==> src/rtl/uart_pkg.sv <==
// Shared types and constants for the UART transmit serializer.
package uart_pkg;

   typedef enum logic [1:0] {
      IDLE,
      START,
      DATA,
      STOP
   } state_e;

   localparam int   DATA_BITS   = 8;

   localparam logic IDLE_LEVEL  = 1'b1;
   localparam logic START_LEVEL = 1'b0;
   localparam logic STOP_LEVEL  = 1'b1;

endpackage

==> src/rtl/baud_tick.sv <==
// Bit-period counter: counts 0..CLKS_PER_BIT-1 and flags the terminal count.
module baud_tick #(
   parameter int CLKS_PER_BIT = 4
) (
   input  logic clk,
   input  logic reset,
   input  logic clear,
   output logic tick
);

   localparam int            CW   = (CLKS_PER_BIT > 1) ? $clog2(CLKS_PER_BIT) : 1;
   localparam logic [CW-1:0] TERM = CW'(CLKS_PER_BIT - 1);

   logic [CW-1:0] cnt_q, cnt_d;

   // With CLKS_PER_BIT=1 the count is pinned at 0, so every cycle is terminal.
   assign tick = (cnt_q == TERM);

   always_comb begin
      cnt_d = cnt_q + CW'(1);
      if (clear || tick) begin
         cnt_d = '0;
      end
   end

   always_ff @(posedge clk) begin
      if (reset) begin
         cnt_q <= '0;
      end else begin
         cnt_q <= cnt_d;
      end
   end

endmodule

==> src/rtl/uart_tx_serializer.sv <==
// Byte-to-serial transmitter: start bit, 8 data bits LSB first, stop bit.
module uart_tx_serializer
   import uart_pkg::*;
#(
   parameter int CLKS_PER_BIT = 4
) (
   input  logic       clk,
   input  logic       reset,
   input  logic [7:0] tx_data,
   input  logic       tx_valid,
   output logic       tx_ready,
   output logic       tx_out,
   output logic       busy,
   output logic       done
);

   state_e               state_q, state_d;
   logic [DATA_BITS-1:0] shreg_q, shreg_d;
   logic [2:0]           bit_idx_q, bit_idx_d;
   logic                 tx_out_q, tx_out_d;
   logic                 done_q, done_d;
   logic                 tick;

   // Holding the counter clear while idle guarantees a full first bit period.
   baud_tick #(
      .CLKS_PER_BIT(CLKS_PER_BIT)
   ) u_baud_tick (
      .clk   (clk),
      .reset (reset),
      .clear (state_q == IDLE),
      .tick  (tick)
   );

   assign tx_ready = (state_q == IDLE);
   assign busy     = (state_q != IDLE);
   assign tx_out   = tx_out_q;
   assign done     = done_q;

   always_comb begin
      // NOTE: every output of this block gets a default first, so no path infers a latch.
      state_d   = state_q;
      shreg_d   = shreg_q;
      bit_idx_d = bit_idx_q;
      done_d    = 1'b0;

      unique case (state_q)
         IDLE: begin
            if (tx_valid) begin
               shreg_d   = tx_data;
               bit_idx_d = '0;
               state_d   = START;
            end
         end
         START: begin
            if (tick) state_d = DATA;
         end
         DATA: begin
            if (tick) begin
               shreg_d   = shreg_q >> 1;
               bit_idx_d = bit_idx_q + 3'd1;
               if (bit_idx_q == 3'(DATA_BITS - 1)) state_d = STOP;
            end
         end
         STOP: begin
            if (tick) begin
               state_d = IDLE;
               done_d  = 1'b1;
            end
         end
         default: state_d = IDLE;
      endcase

      // Line level is registered, so it is decoded from the next state.
      unique case (state_d)
         START:   tx_out_d = START_LEVEL;
         DATA:    tx_out_d = shreg_d[0];
         STOP:    tx_out_d = STOP_LEVEL;
         default: tx_out_d = IDLE_LEVEL;
      endcase
   end

   always_ff @(posedge clk) begin
      // NOTE: sequential state uses non-blocking assignments only.
      if (reset) begin
         state_q   <= IDLE;
         shreg_q   <= '0;
         bit_idx_q <= '0;
         tx_out_q  <= IDLE_LEVEL;
         done_q    <= 1'b0;
      end else begin
         state_q   <= state_d;
         shreg_q   <= shreg_d;
         bit_idx_q <= bit_idx_d;
         tx_out_q  <= tx_out_d;
         done_q    <= done_d;
      end
   end

endmodule
==> config.mk <==
export PLATFORM = ihp-sg13g2
export DESIGN_NAME = uart_tx_serializer
export DESIGN_NICKNAME = d
export VERILOG_FILES = /design/src/rtl/uart_pkg.sv /design/src/rtl/baud_tick.sv /design/src/rtl/uart_tx_serializer.sv
export SDC_FILE = /design/constraint.sdc
export NUM_CORES = 1
export LEC_CHECK = 0
export BUFFER_PORTS_ARGS = -buffer_cell sg13g2_buf_2
export CAP_MARGIN = 40
export CORE_UTILIZATION = 30
export CTS_CLUSTER_DIAMETER = 40
export DETAILED_ROUTE_END_ITERATION = 8
export MAX_ROUTING_LAYER = Metal4
export PLACE_DENSITY = 0.48
export SLEW_MARGIN = 20
export SYNTH_ARGS = -nofsm -noshare
export SYNTH_HDL_FRONTEND = slang
export SYNTH_SLANG_ARGS = --single-unit
==> constraint.sdc <==
create_clock -name clk -period 1 [get_ports clk]
set_clock_uncertainty 0.05 [all_clocks]
set_input_delay 0.05 -clock clk [delete_from_list [all_inputs] [get_ports clk]]
set_output_delay 0.05 -clock clk [all_outputs]
set_load 0.02 [all_outputs]
==> ihp-sg13g2_excerpts/config.mk <==
# Excerpt of ihp-sg13g2/config.mk
# A value set with ?= is a default, which the design's own settings replace.
export DONT_USE_CELLS += \
sg13g2_lgcp_1 \
sg13g2_sighold \
sg13g2_slgcp_1 \
sg13g2_dfrbp_2
export MIN_ROUTING_LAYER    ?= Metal2
export MAX_ROUTING_LAYER    ?= Metal5
==> ihp-sg13g2_excerpts/tech.lef <==
# Excerpt of ihp-sg13g2/lef/sg13g2_tech.lef
LAYER Metal1
  TYPE ROUTING ;
  DIRECTION HORIZONTAL ;
  PITCH 0.42 ;
  WIDTH 0.16 ;
END Metal1
LAYER Metal2
  TYPE ROUTING ;
  DIRECTION VERTICAL ;
  PITCH 0.48 ;
  WIDTH 0.20 ;
END Metal2
LAYER Metal3
  TYPE ROUTING ;
  DIRECTION HORIZONTAL ;
  PITCH 0.42 ;
  WIDTH 0.20 ;
END Metal3
LAYER Metal4
  TYPE ROUTING ;
  DIRECTION VERTICAL ;
  PITCH 0.48 ;
  WIDTH 0.20 ;
END Metal4
LAYER Metal5
  TYPE ROUTING ;
  DIRECTION HORIZONTAL ;
  PITCH 0.42 ;
  WIDTH 0.20 ;
END Metal5
# Excerpt of ihp-sg13g2/lef/sg13g2_stdcell.lef
SITE CoreSite
  CLASS CORE ;
  SIZE 0.48 BY 3.78 ;
END CoreSite
==> ihp-sg13g2_excerpts/setRC.tcl <==
# Excerpt of ihp-sg13g2/setRC.tcl
# Resistance in kohm and capacitance in pF, per um of wire. Final timing uses extracted values instead.
set_layer_rc -layer Metal2 -resistance 2.53519E-03 -capacitance 1.69121E-04
set_layer_rc -layer Metal3 -resistance 1.54329E-03 -capacitance 1.82832E-04
set_layer_rc -layer Metal4 -resistance 6.31424E-04 -capacitance 1.66454E-04
set_layer_rc -layer Metal5 -resistance 6.84051E-04 -capacitance 8.57431E-05
set_wire_rc -signal -resistance 2.07259E-03 -capacitance 1.73072E-04
set_wire_rc -clock -resistance 2.48603E-03 -capacitance 1.44812E-04
==> ihp-sg13g2_excerpts/cells.lib <==
/* Parts of the Liberty data used for synthesis and timing (excerpt, values as in the source).
   Cells: for some kinds of gate, the type with the most instances after synthesis of run 1. Some
   cells of the worst setup path after layout of run 1 are included. Some of that path's arcs have
   their delay table, with only the index points near the path's slews and loads. Where several
   tables fit an arc's edges, the slowest sets its delay; tables that set no delay on this path are
   left out. Everything else is left out. */
/* ihp-sg13g2/lib/sg13g2_stdcell_typ_1p20V_25C.lib */
library (sg13g2_stdcell_typ_1p20V_25C) {
  delay_model : table_lookup;
  capacitive_load_unit (1,pf);
  leakage_power_unit : "1pW";
  time_unit : "1ns";
  voltage_unit : "1V";
  nom_temperature : 25;
  nom_voltage : 1.2;
  operating_conditions (sg13g2_stdcell_typ_1p20V_25C) {
    process : 1;
    temperature : 25;
    voltage : 1.2;
  }
  lu_table_template (TIMING_DELAY_7x7ds1) {
    variable_1 : input_net_transition;
    variable_2 : total_output_net_capacitance;
  }
  cell (sg13g2_a21oi_1) {
    area : 9.072;
    pin (Y) {
      direction : "output";
      function : "!((A1*A2)+B1)";
      timing () {
        related_pin : "A2";
        timing_sense : negative_unate;
        timing_type : combinational;
        cell_rise (TIMING_DELAY_7x7ds1) {
          index_1 ("0.0186, 0.0966, 0.174");
          index_2 ("0.001, 0.0234, 0.039");
          values ( \
            "0.0549455, 0.186451, 0.276798", \
            "0.0831245, 0.219637, 0.310125", \
            "0.100136, 0.247476, 0.338835" \
          );
        }
      }
    }
    pin (A1) {
      direction : "input";
      capacitance : 0.00301392;
      rise_capacitance : 0.00298592;
      fall_capacitance : 0.00304192;
    }
    pin (A2) {
      direction : "input";
      capacitance : 0.00304949;
      rise_capacitance : 0.00309582;
      fall_capacitance : 0.00300316;
    }
    pin (B1) {
      direction : "input";
      capacitance : 0.00287829;
      rise_capacitance : 0.0029488;
      fall_capacitance : 0.00280779;
    }
  }
  cell (sg13g2_a22oi_1) {
    area : 10.8486;
    cell_leakage_power : 138.865;
    pin (Y) {
      direction : "output";
      function : "!((A1*A2)+(B1*B2))";
      timing () {
        related_pin : "A2";
        timing_sense : negative_unate;
        timing_type : combinational;
        when : "(A1 * B1)";
        cell_fall (TIMING_DELAY_7x7ds1) {
          index_1 ("0.0186, 0.0966, 0.174, 0.3294");
          index_2 ("0.001, 0.0234");
          values ( \
            "0.0483823, 0.143352", \
            "0.0785711, 0.180684", \
            "0.0991092, 0.213344", \
            "0.128457, 0.267354" \
          );
        }
      }
    }
    pin (A1) {
      direction : "input";
      capacitance : 0.00310361;
      rise_capacitance : 0.00308057;
      fall_capacitance : 0.00312665;
    }
    pin (A2) {
      direction : "input";
      capacitance : 0.00309569;
      rise_capacitance : 0.00314706;
      fall_capacitance : 0.00304433;
    }
    pin (B1) {
      direction : "input";
      capacitance : 0.00303787;
      rise_capacitance : 0.00317505;
      fall_capacitance : 0.0029007;
    }
    pin (B2) {
      direction : "input";
      capacitance : 0.00301539;
      rise_capacitance : 0.00307879;
      fall_capacitance : 0.002952;
    }
  }
  cell (sg13g2_buf_1) {
    area : 7.2576;
    pin (X) {
      direction : "output";
      function : "A";
      timing () {
        related_pin : "A";
        timing_sense : positive_unate;
        timing_type : combinational;
        cell_fall (TIMING_DELAY_7x7ds1) {
          index_1 ("0.0186, 0.0966, 0.174, 0.3294");
          index_2 ("0.001, 0.0234");
          values ( \
            "0.0526983, 0.107891", \
            "0.0854813, 0.142136", \
            "0.105421, 0.163464", \
            "0.132725, 0.194589" \
          );
        }
      }
    }
    pin (A) {
      direction : "input";
      capacitance : 0.00226339;
      rise_capacitance : 0.00229273;
      fall_capacitance : 0.00223405;
    }
  }
  cell (sg13g2_dfrbpq_1) {
    area : 48.9888;
    cell_leakage_power : 510.516;
    pin (Q) {
      direction : "output";
      function : "IQ";
    }
    pin (CLK) {
      direction : "input";
      capacitance : 0.00276968;
      rise_capacitance : 0.00296935;
      fall_capacitance : 0.00253673;
    }
    pin (D) {
      direction : "input";
      capacitance : 0.00141962;
      rise_capacitance : 0.00140953;
      fall_capacitance : 0.00142972;
    }
    pin (RESET_B) {
      direction : "input";
      capacitance : 0.00508666;
      rise_capacitance : 0.00509659;
      fall_capacitance : 0.00507838;
    }
    ff (IQ,IQN) {
      clear : "RESET_B'";
      clocked_on : "CLK";
      next_state : "D";
    }
  }
  cell (sg13g2_dfrbpq_2) {
    area : 50.8032;
    pin (Q) {
      direction : "output";
      function : "IQ";
      timing () {
        related_pin : "CLK";
        timing_sense : non_unate;
        timing_type : rising_edge;
        cell_fall (TIMING_DELAY_7x7ds1) {
          index_1 ("0.0186, 0.0966");
          index_2 ("0.001, 0.0468, 0.078");
          values ( \
            "0.166796, 0.229169, 0.264228", \
            "0.204373, 0.266674, 0.301771" \
          );
        }
      }
    }
    pin (CLK) {
      direction : "input";
      capacitance : 0.00277906;
      rise_capacitance : 0.00297907;
      fall_capacitance : 0.00254571;
    }
    pin (D) {
      direction : "input";
      capacitance : 0.00142328;
      rise_capacitance : 0.00141333;
      fall_capacitance : 0.00143324;
    }
    pin (RESET_B) {
      direction : "input";
      capacitance : 0.00513072;
      rise_capacitance : 0.00514108;
      fall_capacitance : 0.00512209;
    }
    ff (IQ,IQN) {
      clear : "RESET_B'";
      clocked_on : "CLK";
      next_state : "D";
    }
  }
  cell (sg13g2_inv_1) {
    area : 5.4432;
    cell_leakage_power : 63.0032;
    pin (Y) {
      direction : "output";
      function : "!(A)";
    }
    pin (A) {
      direction : "input";
      capacitance : 0.00286745;
      rise_capacitance : 0.0029192;
      fall_capacitance : 0.00281571;
    }
  }
  cell (sg13g2_nand2_1) {
    area : 7.2576;
    cell_leakage_power : 81.2456;
    pin (Y) {
      direction : "output";
      function : "!(A*B)";
    }
    pin (A) {
      direction : "input";
      capacitance : 0.00288593;
      rise_capacitance : 0.00292764;
      fall_capacitance : 0.00284422;
    }
    pin (B) {
      direction : "input";
      capacitance : 0.00297812;
      rise_capacitance : 0.00309603;
      fall_capacitance : 0.0028602;
    }
  }
  cell (sg13g2_nor2_1) {
    area : 7.2576;
    cell_leakage_power : 82.9235;
    pin (Y) {
      direction : "output";
      function : "!(A+B)";
    }
    pin (A) {
      direction : "input";
      capacitance : 0.00304068;
      rise_capacitance : 0.00301218;
      fall_capacitance : 0.00306918;
    }
    pin (B) {
      direction : "input";
      capacitance : 0.00291906;
      rise_capacitance : 0.00299277;
      fall_capacitance : 0.00284534;
    }
  }
  cell (sg13g2_nor2_2) {
    area : 10.8864;
    pin (Y) {
      direction : "output";
      function : "!(A+B)";
      timing () {
        related_pin : "B";
        timing_sense : negative_unate;
        timing_type : combinational;
        cell_rise (TIMING_DELAY_7x7ds1) {
          index_1 ("0.0186, 0.0966, 0.174");
          index_2 ("0.001, 0.0234");
          values ( \
            "0.0310609, 0.0993172", \
            "0.0515849, 0.133242", \
            "0.062146, 0.161613" \
          );
        }
      }
    }
    pin (A) {
      direction : "input";
      capacitance : 0.00580332;
      rise_capacitance : 0.0057576;
      fall_capacitance : 0.00584904;
    }
    pin (B) {
      direction : "input";
      capacitance : 0.00560432;
      rise_capacitance : 0.00575112;
      fall_capacitance : 0.00545751;
    }
  }
  cell (sg13g2_or4_1) {
    area : 14.5152;
    pin (X) {
      direction : "output";
      function : "(A+B+C+D)";
      timing () {
        related_pin : "D";
        timing_sense : positive_unate;
        timing_type : combinational;
        cell_fall (TIMING_DELAY_7x7ds1) {
          index_1 ("0.0186, 0.0966");
          index_2 ("0.001, 0.0234");
          values ( \
            "0.140717, 0.227439", \
            "0.166576, 0.253652" \
          );
        }
      }
    }
    pin (A) {
      direction : "input";
      capacitance : 0.00258785;
      rise_capacitance : 0.00260102;
      fall_capacitance : 0.00257468;
    }
    pin (B) {
      direction : "input";
      capacitance : 0.00249715;
      rise_capacitance : 0.00253225;
      fall_capacitance : 0.00246206;
    }
    pin (C) {
      direction : "input";
      capacitance : 0.00246439;
      rise_capacitance : 0.00251537;
      fall_capacitance : 0.00241342;
    }
    pin (D) {
      direction : "input";
      capacitance : 0.00238229;
      rise_capacitance : 0.00248657;
      fall_capacitance : 0.00227801;
    }
  }
}
======== Word-level counts from Yosys, hierarchy flattened ========
Index checks and enable logic that the tools add are counted.
operators by class
  add/sub/neg operators ................... 2
  eq/ne operators ......................... 9
  multiplexer cells ....................... 14
  bitwise gates (word level) .............. 1
  reduce and logical (&&, ||, !) cells .... 7
operators with widths
  kind                 number
  $mux 8               2
  $pmux 8 s2           1
  $mux 2               5
  $eq 2x2->1 const B   4
  $pmux 2 s4           1
  $mux 3               2
  $pmux 3 s2           1
  $eq 2x1->1 const B   2
  $reduce_bool 2->1    2
  $reduce_or 2->1      2
  $add 3x1->3 const B  1
  $eq 3x3->1 const B   1
  $reduce_and 3->1     1
  $add 2x1->2 const B  1
  $logic_not 2->1      1
  $ne 2x1->1 const B   1
  $ne 2x2->1 const B   1
  $pmux 1 s2           1
  $logic_or 1x1->1     1
  $mux 1               1
  $not 1->1            1
word-level totals
  bits in registers ....................... 17
  input bits .............................. 11
  output and inout bits ................... 4
  word-level logic and storage cells ...... 40

======== Longest topological paths before layout ========
Gate-level depths: netlist of run 1.
  word-level depth ........................ 6
  mapped depth ............................ 5
  depth with buffers taken out ............ 4

======== Hierarchy ========
Synthesis of run 1 repeated with hierarchy kept, for this count alone.
unflattened totals
  cells, all modules ...................... 90
  area, all modules ....................... 1,574.6 um^2
modules (own cells, without submodules)
  module              times used  cells an instance  area each (um^2)  seq. area each (um^2)
  uart_tx_serializer  1           83                 1,420.3           734.8
  baud_tick           1           7                  154.2             98.0

======== Worst setup path before layout of run 1 ========
Ideal clock, no wire load.
  kind .................................... register to register
  start ................................... register state_q[0]
  end ..................................... register bit_idx_q[1]
  library setup time ...................... 126 ps
  data arrival time ....................... 772 ps
  required time ........................... 824 ps
  slack ................................... 52 ps
  cell stages (with the launch flop) ...... 6
  buffers on the path ..................... 1
  period minus slack after synthesis ...... 948 ps
  cells stage by stage .................... dfrbpq_1 nor2_2 a22oi_1 buf_4 o21ai_1 a21oi_1
on the way
  word-level cells in the longest chain between the ends .. 3
  elaborated cells between the ends (all ways) .. 7
  those cells by class .................... 3 x eq/ne; 1 x mux; 3 x reduce/logical
ends and longest elaborated chain
  what                                                              line                      source
  from (decl)                                                       uart_tx_serializer.sv:17  state_e state_q, state_d;
  from (signal assigned)                                            uart_tx_serializer.sv:91  state_q <= state_d;
  $logic_not 2->1 (*)                                               --
  net tx_ready                                                      uart_tx_serializer.sv:11  output logic tx_ready,
  $ne 2x2->1 (no source line) or $reduce_bool 2->1 (tied branches)  --
  $reduce_and 3->1 (no source line)                                 --
  to (signal assigned)                                              uart_tx_serializer.sv:93  bit_idx_q <= bit_idx_d;
  to (decl)                                                         uart_tx_serializer.sv:19  logic [2:0] bit_idx_q, bit_idx_d;
Mark *: on every way through the listed nets, which the timed path passes. The rest lies on a longest branch.
A chain may end at the register's enable or synchronous reset.

======== Worst setup path in the final report of run 1 ========
  start ................................... register state_q[0]
  end ..................................... register bit_idx_q[1]
on the way
  word-level cells in the longest chain between the ends .. 3
  elaborated cells between the ends (all ways) .. 7
  those cells by class .................... 3 x eq/ne; 1 x mux; 3 x reduce/logical
ends and longest elaborated chain
  what                                                 line                      source
  $eq 2x2->1 or $logic_not 2->1 (tied branches)        uart_tx_serializer.sv:46  unique case (state_q)
  $ne 2x1->1 (no source line) (tied with other cells)  --
  $reduce_and 3->1 (no source line)                    --
Parallel ways exist; a longest one is shown, timed or not.

======== The excerpt's cells in the synthesized netlist of run 1 ========
instances and area
  cell type         number  area of all instances (um^2)
  dfrbpq_1          17      832.8
  a22oi_1           11      119.3
  a21oi_1           10      90.7
  nand2_1           10      72.6
  nor2_1            5       36.3
  inv_1             5       27.2
  nor2_2            2       21.8
  buf_1             2       14.5
  or4_1             1       14.5
  other types (13)  26      288.5
  all cells         89      1,518.2

======== Cell delays on the worst setup path of the routed design of run 1 ========
Loads are pin plus wire capacitance. Wire resistance can move a delay away from a plain table lookup.
start of the path
  kind .................................... register to register
  clock arrival at the launching flip-flop .. 0.1882 ns
arc by arc
  cell type  pins    transitions  wire delay to the input (ns)  slew at the input (ns)  fanout  load capacitance (pF)  cell delay (ns)  arrival at the output (ns)
  dfrbpq_2   CLK->Q  rise->fall   0.0000                        0.0431                  6       0.0279                 0.2148           0.4030
  nor2_2     B->Y    fall->rise   0.0006                        0.0553                  5       0.0196                 0.1024           0.5060
  a22oi_1    A2->Y   rise->fall   0.0003                        0.0998                  4       0.0154                 0.1455           0.6517
  buf_1      A->X    fall->fall   0.0002                        0.1146                  1       0.0041                 0.0979           0.7498
  or4_1      D->X    fall->fall   0.0000                        0.0258                  1       0.0036                 0.1532           0.9030
  a21oi_1    A2->Y   fall->rise   0.0000                        0.0433                  1       0.0019                 0.0693           0.9724
at the end point
  data arrival time ....................... 0.9724 ns
  required time ........................... 1.0144 ns
  slack ................................... 0.0420 ns

==> flow_summary_export.csv, run 1 <==
group,metric,value,unit
sta,fin_setup_tns,0,ns
drt,drt_iter0_markers,33,
sta,fmax,1040,MHz
die,core,4800,µm²
yosys,synth-simple-area-share,21.2,%
drt,avgViaCountPerCell,5.27,
yosys,synth_area_leader_cell,"dfrbpq_1",
drt,drt_pass1_iterations,4,
yosys,synthTopCellsByCount,"17 x dfrbpq_1, 11 x a22oi_1, 10 x a21oi_1, 10 x nand2_1",
yosys,synth_area,1520,µm²
finish,layout-drive-gt1-share,22.3,%
yosys,synth-compound-area-share,15.4,%
sta,period_needed,0.958,ns
place,placed_cells,127,
clocking,clk_latency,0.19,ns
critical_path,setup.worst_path.end,"bit_idx_q[1]$_SDFFE_PP0P_",
finish,layoutNonFillerInstCount,139,
critical_path,reg2reg_depth,5,
power_and_ir_drop,ir_worst_vdd,4040,µV
power_and_ir_drop,powerDensity,731,nW/µm²
place,placed_cell_area,1820,µm²
critical_path,cp-start-kind,"flop",
critical_path,r2r-start,"state_q[0]$_SDFF_PP0_",
critical_path,crit_fanout,6,
finish,multi_input_area,621,µm²
yosys,yosysWarnings,1,
sta,fin_hold_ws,0.0211,ns
grt,grt_overflow,0,
yosys,synth_top_area_share,54.9,%
finish,area_growth,29.3,%
power_and_ir_drop,leakage,183,nW
die,dieArea,11300,µm²
clocking,clock_path_buffers,2,
sta,finalSetupViolations,0,
drt,wl_per_cell,19.7,µm
drt,antenna_left,0,
finish,fillCellCount,315,
clocking,numCtsBuffers,5,
yosys,synth-xor-area-share,3.82,%
clocking,cts.sinks,17,
place,portBuffers,14,
yosys,synth.area.mux_share,0,%
sta,fin_crit_sh,95.8,%
die,fp.dieW,106,µm
sta,worst_slew_pin_slew,0.192,ns
critical_path,startpoint,"state_q[0]$_SDFF_PP0_",
yosys,ys_seq_area_share,54.9,%
drt,wl_metal3,1.15,mm
critical_path,criticalPathCategory,"flop to flop",
finish,utilization,40.9,%
grt,grt_pass1_vias,751,
yosys,ys_seq_elements,17,
yosys,synth_comb_area_leader,"simple AND/OR/NAND/NOR gates",
power_and_ir_drop,total_power,1.43,mW
drt,drc,0,
die,start_util,31.6,%
critical_path,rr_endpoint,"bit_idx_q[1]$_SDFFE_PP0P_",
finish,nets,149,
yosys,ys_top_cells_by_area,"dfrbpq_1 55%, a22oi_1 7.9%, a21oi_1 6.0%, nand2_1 4.8%, xnor2_1 3.8%",
sta,setup_ws,0.0420,ns
die,rows,18,
sta,finalHoldViolations,0,
clocking,path_clk_slew,0.04,ns
place,gp_congestion,0.585,
clocking,cts_tree,"done",
yosys,synth_ff_type,"dfrbpq_1",
drt,wl_metal2,1.51,mm
run,cap_violations,0,
grt,grt_pass1_wl,4.50,mm
grt,grt_max_degree,9,
die,num_io_pins,15,
yosys,avgSynthCellArea,17.1,µm²
critical_path,required,1.01,ns
finish,design_area,1960,µm²
critical_path,r2r_slack,0.04,ns
yosys,yosys.cell_count.top_type,"dfrbpq_1",
critical_path,end_kind,"flop",
yosys,yosysUniqueCellTypes,22,
sta,drv_fanout,0,
finish,antenna_cells,0,
place,dp_worst_setup_slack,0.0248,ns
drt,wl,2.73,mm
drt,top_layer_used,"Metal4",
place,dpl.hpwl,2.05,mm
sta,relSlewSlack,92.3,%
die,tap_cells,0,
clocking,ctsRootBufferMaster,"buf_4",
clocking,cts-htree-levels,2,
grt,grt.total_usage,5.40,%
hold_path,min_path_type,"input pin to flop",
finish,seq_area,840,µm²
yosys,netlist_instances,89,
critical_path,worstPathArrival,0.97,ns
drt,wl_metal4,70,µm
die,die_h,106,µm
grt,antenna_found_initial,0,
drt,vias,732,
sta,slew_violations,0,
run_status,status,"finished clean",
## state kept, by name (all words and copies together), names as in the netlist
name / cells
bit_idx_q: 3
done: 1
shreg_q: 8
state_q: 2
tx_out: 1
u_baud_tick.cnt_q: 2
## cell type report
class / count / share of cell area [%]
tie cells: 17 / 6.28
inverters: 5 / 1.39
repair buffers: 30 / 13.4
multi-input cells: 62 / 31.6
flip-flops and latches: 17 / 42.8
clock inverters: 3 / 0.832
clock buffers: 5 / 3.70
## cell usage in the layout (no fill, tap or decap)
cell           count
a21oi_2            1
nor2b_2            1
buf_2             16
a22oi_1           11
nand2_1           10
inv_1              8
dlygate4sd3_1      1
a21oi_1            9
and3_1             4
xnor2_1            4
nand2b_1           1
dfrbpq_1          13
tiehi             17
nand3_1            2
nor3_1             4
and2_2             1
buf_4              6
buf_1             12
or4_1              1
nor2_1             5
and2_1             2
a221oi_1           1
nor4_1             2
nor2_2             2
dfrbpq_2           4
o21ai_1            1
## worst min path at each step
stage	from	cells after the start	end
finish	tx_data[7]	3	shreg_q[7]$_SDFFE_PP0P_
global route	tx_data[7]	3	shreg_q[7]$_SDFFE_PP0P_
CTS	tx_data[7]	3	shreg_q[7]$_SDFFE_PP0P_
floorplan	tx_data[7]	2	shreg_q[7]$_SDFFE_PP0P_
detailed placement	reset	2	shreg_q[3]$_SDFFE_PP0P_
global placement	reset	2	shreg_q[3]$_SDFFE_PP0P_
## cells by family (layout without fill, tap and decap cells)
kind of cell,Yosys count,in the layout
flip-flops,17,17
AND/OR/NAND/NOR,35,35
other,1,17
buffers and inverters,9,43
XOR/XNOR,4,4
AO/OA/AOI/OAI,23,23
## worst max-delay path, cell delays in order (launching register included)
cell and delay (ns):
dfrbpq_2 0.21, nor2_2 0.10, a22oi_1 0.15, buf_1 0.10, or4_1 0.15, a21oi_1 0.07
## repair_timing
item,4_1_cts,5_1_grt
hold buffers,1,0
gates cloned,0,0
pin swaps,1,3
setup buffers,0,3
resized for setup,0,7
endpoints found under the hold margin,5,0
setup endpoints to repair,1,10
## layer usage
metal	vias to the layer above	global-route usage, %
Metal4	0	0
Metal3	20	6.00
Metal5	-	-
Metal2	302	10.0
Metal1	410	-
## report_power, final
| group | total, mW | switching (mW) | internal (mW) |
|---|---|---|---|
| Clock | 0.362 | 0.169 | 0.193 |
| Sequential | 0.965 | 0.0115 | 0.953 |
| Combinational | 0.108 | 0.0597 | 0.0487 |
| Total | 1.43 | 0.240 | 1.19 |
Power figures use the tool's default switching activity.
==> inputs of run 2 (changes only) <==
--- a/config.mk
+++ b/config.mk
@@ -7,11 +7,11 @@
 export LEC_CHECK = 0
 export BUFFER_PORTS_ARGS = -buffer_cell sg13g2_buf_2
 export CAP_MARGIN = 40
+export CORE_ASPECT_RATIO = 1.1
 export CORE_UTILIZATION = 30
 export CTS_CLUSTER_DIAMETER = 40
 export DETAILED_ROUTE_END_ITERATION = 8
 export MAX_ROUTING_LAYER = Metal4
-export PLACE_DENSITY = 0.48
 export SLEW_MARGIN = 20
 export SYNTH_ARGS = -nofsm -noshare
 export SYNTH_HDL_FRONTEND = slang
==> run 2 against run 1 <==
  * Clock-buffer cell count unchanged
  * Die area barely moved
  * First-iteration DRC count rose by 27%
  * Routed wire length is 8.2% lower
  * Fmax up 2.0%
  * Hold slack worse by 0.0011 ns
  * Core utilization down 1.7 points
  * Sequential share of layout area rose by 1.5 points
  * Sequential power about the same
  * Flip-flop and latch count unchanged
  * Non-clock buffer count shrank 8
  * Cell area down 3.7%
==> flow_summary_export.csv, run 2 (synthesized netlist as in run 1, its figures left out) <==
group,metric,value,unit
place,placed_cells,121,
run,cap_violations,0,
critical_path,cp-start-kind,"flop",
die,tap_cells,0,
clocking,path_clk_slew,0.04,ns
finish,top_regs,"shreg_q (8), bit_idx_q (3)",
grt,grt_pass1_vias,734,
drt,avgViaCountPerCell,5.48,
drt,drt_iter0_markers,42,
sta,rsz0062_at_grt,"false",
grt,antenna_found_initial,0,
grt,grt_max_degree,9,
place,dpl.hpwl,2.00,mm
die,core,4830,µm²
drt,drc,0,
critical_path,crit_chain,"nor2b_2, a22oi_1, buf_2, o21ai_1, a21oi_1",
die,start_util,31.5,%
clocking,numCtsBuffers,5,
sta,fin_setup_tns,0,ns
sta,finalHoldViolations,0,
power_and_ir_drop,leakage,188,nW
sta,finalSetupViolations,0,
sta,fin_crit_sh,93.9,%
power_and_ir_drop,total_power,1.41,mW
drt,antenna_left,0,
drt,vias,718,
hold_path,min_path_type,"input pin to flop",
clocking,ctsRootBufferMaster,"buf_4",
critical_path,critPathMaxStageDelay,0.21,ns
finish,mostFrequentLayoutCell,"tiehi",
run_status,status,"finished clean",
drt,wl,2.51,mm
place,placed_cell_area,1770,µm²
finish,mostFrequentLayoutCells,"17 x tiehi, 16 x buf_2, 14 x dfrbpq_1, 11 x a22oi_1",
critical_path,worstPathArrival,0.95,ns
place,portBuffers,14,
die,die_h,110,µm
drt,drt_pass1_iterations,5,
sta,worst_slew_pin_slew,0.173,ns
finish,antenna_cells,0,
clocking,cts-htree-levels,2,
critical_path,crit_family,"compound AO/OA/AOI/OAI gates",
critical_path,critPathSlowestCell,"dfrbpq_2",
sta,drv_fanout,0,
finish,fillCellCount,318,
critical_path,required,1.01,ns
die,fp.dieW,103,µm
finish,layoutNonFillerInstCount,131,
clocking,clk_latency,0.18,ns
finish,layout-drive-gt1-share,21.4,%
clocking,clock_path_buffers,2,
sta,period_needed,0.939,ns
finish,design_area,1890,µm²
finish,seq_area,838,µm²
finish,multi_input_area,615,µm²
sta,slew_violations,0,
grt,grt_pass1_wl,4.20,mm
grt,grt_overflow,0,
power_and_ir_drop,powerDensity,748,nW/µm²
finish,area_growth,24.5,%
place,gp_congestion,0.559,
die,num_io_pins,15,
sta,relSlewSlack,93.1,%
critical_path,cp_num_buf_inv,1,
critical_path,criticalPathCategory,"flop to flop",
drt,wl_per_cell,19.1,µm
critical_path,crit_fanout,6,
finish,largest_reg_flops,8,
finish,regMostFlops,"shreg_q",
power_and_ir_drop,ir_worst_vdd,9550,µV
critical_path,end_kind,"flop",
finish,nets,141,
grt,grt.total_usage,4.83,%
die,rows,19,
clocking,cts_tree,"done",
sta,fmax,1060,MHz
clocking,cts.sinks,17,
die,dieArea,11300,µm²
run 2: cell count changes in the layout (fill, tap and decap cells not counted), sizes merged:
cell / change
buf: -8
run 2: worst min-delay path, cell delays in order:
cell and delay [ns]:
buf_2 0.06, a22oi_1 0.07, nor2_1 0.04
run 2: per-layer routing:
layer   routed length, µm  global-route usage, %  vias up
Metal5                  0                      -        -
Metal2               1340                   9.01      309
Metal3               1100                   5.32       15
Metal1                  -                      -      394
Metal4                 65                      0        0
run 2: where the power goes:
part	internal (mW)	total, mW	switching [mW]
clock	0.192	0.349	0.157
sequential	0.953	0.965	0.0115
combinational	0.0436	0.100	0.0566
total	1.19	1.41	0.225
run 2: final timing paths:
check                                       start                               to  slack [ns]  cells after the start
hold / removal                         tx_data[7]          shreg_q[7]$_SDFFE_PP0P_        0.02                      3
hold reg to reg   u_baud_tick.cnt_q[0]$_SDFF_PP0_  u_baud_tick.cnt_q[0]$_SDFF_PP0_        0.24                      1
setup reg to reg            state_q[1]$_SDFF_PP0_        bit_idx_q[1]$_SDFFE_PP0P_        0.06                      5
setup / recovery            state_q[1]$_SDFF_PP0_        bit_idx_q[1]$_SDFFE_PP0P_        0.06                      5
run 2: layout make-up:
class | instances | area share, %
clock buffer | 5 | 3.84
sequential | 17 | 44.3
inverter | 5 | 1.44
multi-input combinational | 62 | 32.5
timing repair buffer | 22 | 10.5
clock inverter | 3 | 0.864
tie | 17 | 6.53
run 2: repair_timing:
action,in CTS,in global routing
hold buffers,1,0
resized for setup,0,5
setup endpoints to repair,0,11
setup buffers,0,1
hold endpoints to repair,2,0
run 2: stage by stage:
stage	worst slack [ns]	hold WS, ns	utilization [%]
final	0.0609	0.0200	39.2
after global routing	0.00236	0.0278	39.2
after global placement	0.0481	0.193	36.7
after floorplan	0.0521	0.128	-
after detailed placement	0.0259	0.187	36.7
after CTS	0.0149	0.0131	38.8
==> inputs of run 3 (changes only) <==
==> constraint.sdc (replaced) <==
create_clock -name clk -period 1 [get_ports clk]
set_clock_uncertainty 0.05 [all_clocks]
set_input_delay 0.25 -clock clk [delete_from_list [all_inputs] [get_ports clk]]
set_output_delay 0.25 -clock clk [all_outputs]
set_load 0.02 [all_outputs]
==> run 3 against run 2 <==
  * Cell area grew 3.4%
  * Largest cell class unchanged
  * Largest power group unchanged
  * Die area is the same
  * Register-to-register slack lost 0.06 ns
  * Critical path depth grew 1
  * Fmax shrank 5.8%
  * Combinational power grew 17%
  * Power grew 1.1%
==> flow_summary_export.csv, run 3 (synthesized netlist as in run 1, its figures left out) <==
group,metric,value,unit
sta,rsz0062_at_grt,"true",
die,rows,19,
die,dieArea,11300,µm²
place,portBuffers,14,
power_and_ir_drop,leakage,186,nW
finish,fillCellCount,308,
grt,grt.total_usage,5.20,%
die,fp.dieW,103,µm
finish,multi_input_area,631,µm²
drt,wl_metal2,1.47,mm
finish,antenna_cells,0,
grt,grt_pass1_vias,762,
finish,top_regs,"shreg_q (8), bit_idx_q (3)",
critical_path,end_kind,"flop",
drt,wl,2.80,mm
drt,vias,781,
sta,fin_crit_sh,99.7,%
sta,relSlewSlack,92.1,%
clocking,clk_latency,0.19,ns
clocking,numCtsBuffers,5,
clocking,cts_tree,"done",
clocking,clock_path_buffers,2,
critical_path,rr_endpoint,"bit_idx_q[1]$_SDFFE_PP0P_",
drt,wl_per_cell,20.9,µm
grt,grt_overflow,0,
drt,drt_iter0_markers,68,
finish,utilization,40.5,%
clocking,cts-hold-fix-buffers,0,
die,tap_cells,0,
clocking,ctsRootBufferMaster,"buf_4",
die,start_util,31.5,%
drt,avgViaCountPerCell,5.83,
power_and_ir_drop,powerDensity,732,nW/µm²
critical_path,cp-start-kind,"flop",
place,gp_congestion,0.558,
sta,slew_violations,0,
finish,layoutNonFillerInstCount,134,
critical_path,startpoint,"state_q[0]$_SDFF_PP0_",
critical_path,r2r-start,"state_q[0]$_SDFF_PP0_",
grt,grt_max_degree,9,
sta,period_needed,0.997,ns
sta,finalSetupViolations,0,
run_status,status,"finished clean",
die,die_h,110,µm
grt,grt_pass1_wl,4.41,mm
hold_path,min_path_type,"input pin to flop",
die,core,4830,µm²
critical_path,reg2reg_depth,6,
drt,drt_pass1_iterations,4,
finish,layout-drive-gt1-share,26.1,%
clocking,cts-htree-levels,2,
finish,area_growth,28.7,%
power_and_ir_drop,ir_worst_vdd,4390,µV
clocking,path_clk_slew,0.04,ns
sta,fmax,1000,MHz
finish,design_area,1950,µm²
finish,mostFrequentLayoutCells,"17 x tiehi, 17 x buf_2, 15 x dfrbpq_1, 11 x a22oi_1, 9 x nand2_1",
sta,finalHoldViolations,0,
drt,wl_metal3,1.17,mm
finish,regMostFlops,"shreg_q",
finish,nets,144,
power_and_ir_drop,total_power,1.43,mW
critical_path,r2r_slack,0.003,ns
critical_path,criticalPathCategory,"flop to flop",
critical_path,required,1.02,ns
place,placed_cell_area,1770,µm²
sta,drv_fanout,0,
drt,antenna_left,0,
grt,antenna_found_initial,0,
finish,seq_area,836,µm²
place,dpl.hpwl,2.02,mm
critical_path,worstPathArrival,1.01,ns
drt,wl_metal4,160,µm
finish,largest_reg_flops,8,
critical_path,crit_fanout,6,
sta,worst_slew_pin_slew,0.197,ns
critical_path,setup.worst_path.end,"bit_idx_q[1]$_SDFFE_PP0P_",
die,num_io_pins,15,
drt,drc,0,
place,placed_cells,121,
sta,fin_hold_ws,0.197,ns
clocking,cts.sinks,17,
run,cap_violations,0,
-- run 3: changes by cell type in the layout (fill, tap and decap cells not counted), sizes merged --
cell,previous run,this run
buf,26,30
dlygate4sd3,1,0
-- run 3: how the worst min path moves through the flow --
stage / start / end / slack (ns) / depth (start not counted)
floorplan: shreg_q[1]$_SDFFE_PP0P_ / shreg_q[1]$_SDFFE_PP0P_ / 0.23 / 2
global placement: shreg_q[2]$_SDFFE_PP0P_ / shreg_q[2]$_SDFFE_PP0P_ / 0.24 / 2
detailed placement: shreg_q[6]$_SDFFE_PP0P_ / shreg_q[6]$_SDFFE_PP0P_ / 0.25 / 2
CTS: reset / state_q[1]$_SDFF_PP0_ / 0.20 / 2
global route: tx_data[7] / shreg_q[7]$_SDFFE_PP0P_ / 0.20 / 3
finish: reset / state_q[1]$_SDFF_PP0_ / 0.20 / 2
-- run 3: cell type report --
class / count / share of cell area, %
flip-flops and latches: 17 / 42.8
multi-input cells: 62 / 32.3
repair buffers: 25 / 12.5
tie cells: 17 / 6.31
clock buffers: 5 / 3.71
inverters: 5 / 1.49
clock inverters: 3 / 0.836
-- run 3: worst max-delay path, stage by stage (launching register included) --
cell	delay, ns
dfrbpq_2	0.20
buf_1	0.10
nor2b_2	0.11
a22oi_1	0.11
buf_2	0.13
o21ai_1	0.11
a21oi_1	0.07
-- run 3: stage by stage --
step	TNS [ns]	worst slack, ns
after floorplan	0	0.0521
after global placement	0	0.0330
after detailed placement	0	0.00713
after CTS	0	0.00915
after global routing	-0.259	-0.0588
final	0	0.00305
-- run 3: what timing repair did --
item	4_1_cts	5_1_grt
pin swaps	1	0
endpoints found under the setup margin	2	12
setup buffers	2	3
hold endpoints to repair	0	0
gates resized for setup	5	8
-- run 3: power by group --
group,total [mW],switching (mW),internal (mW)
logic,0.117,0.0636,0.0529
registers,0.964,0.0115,0.953
clock network,0.349,0.157,0.192
total,1.43,0.232,1.20
-- run 3: routing by layer --
layer	share of wire, %	vias up	global-route usage (%)
Metal1	-	399	-
Metal2	53	354	9.91
Metal3	42	28	5.57
Metal4	5.7	0	0
Metal5	0	-	-
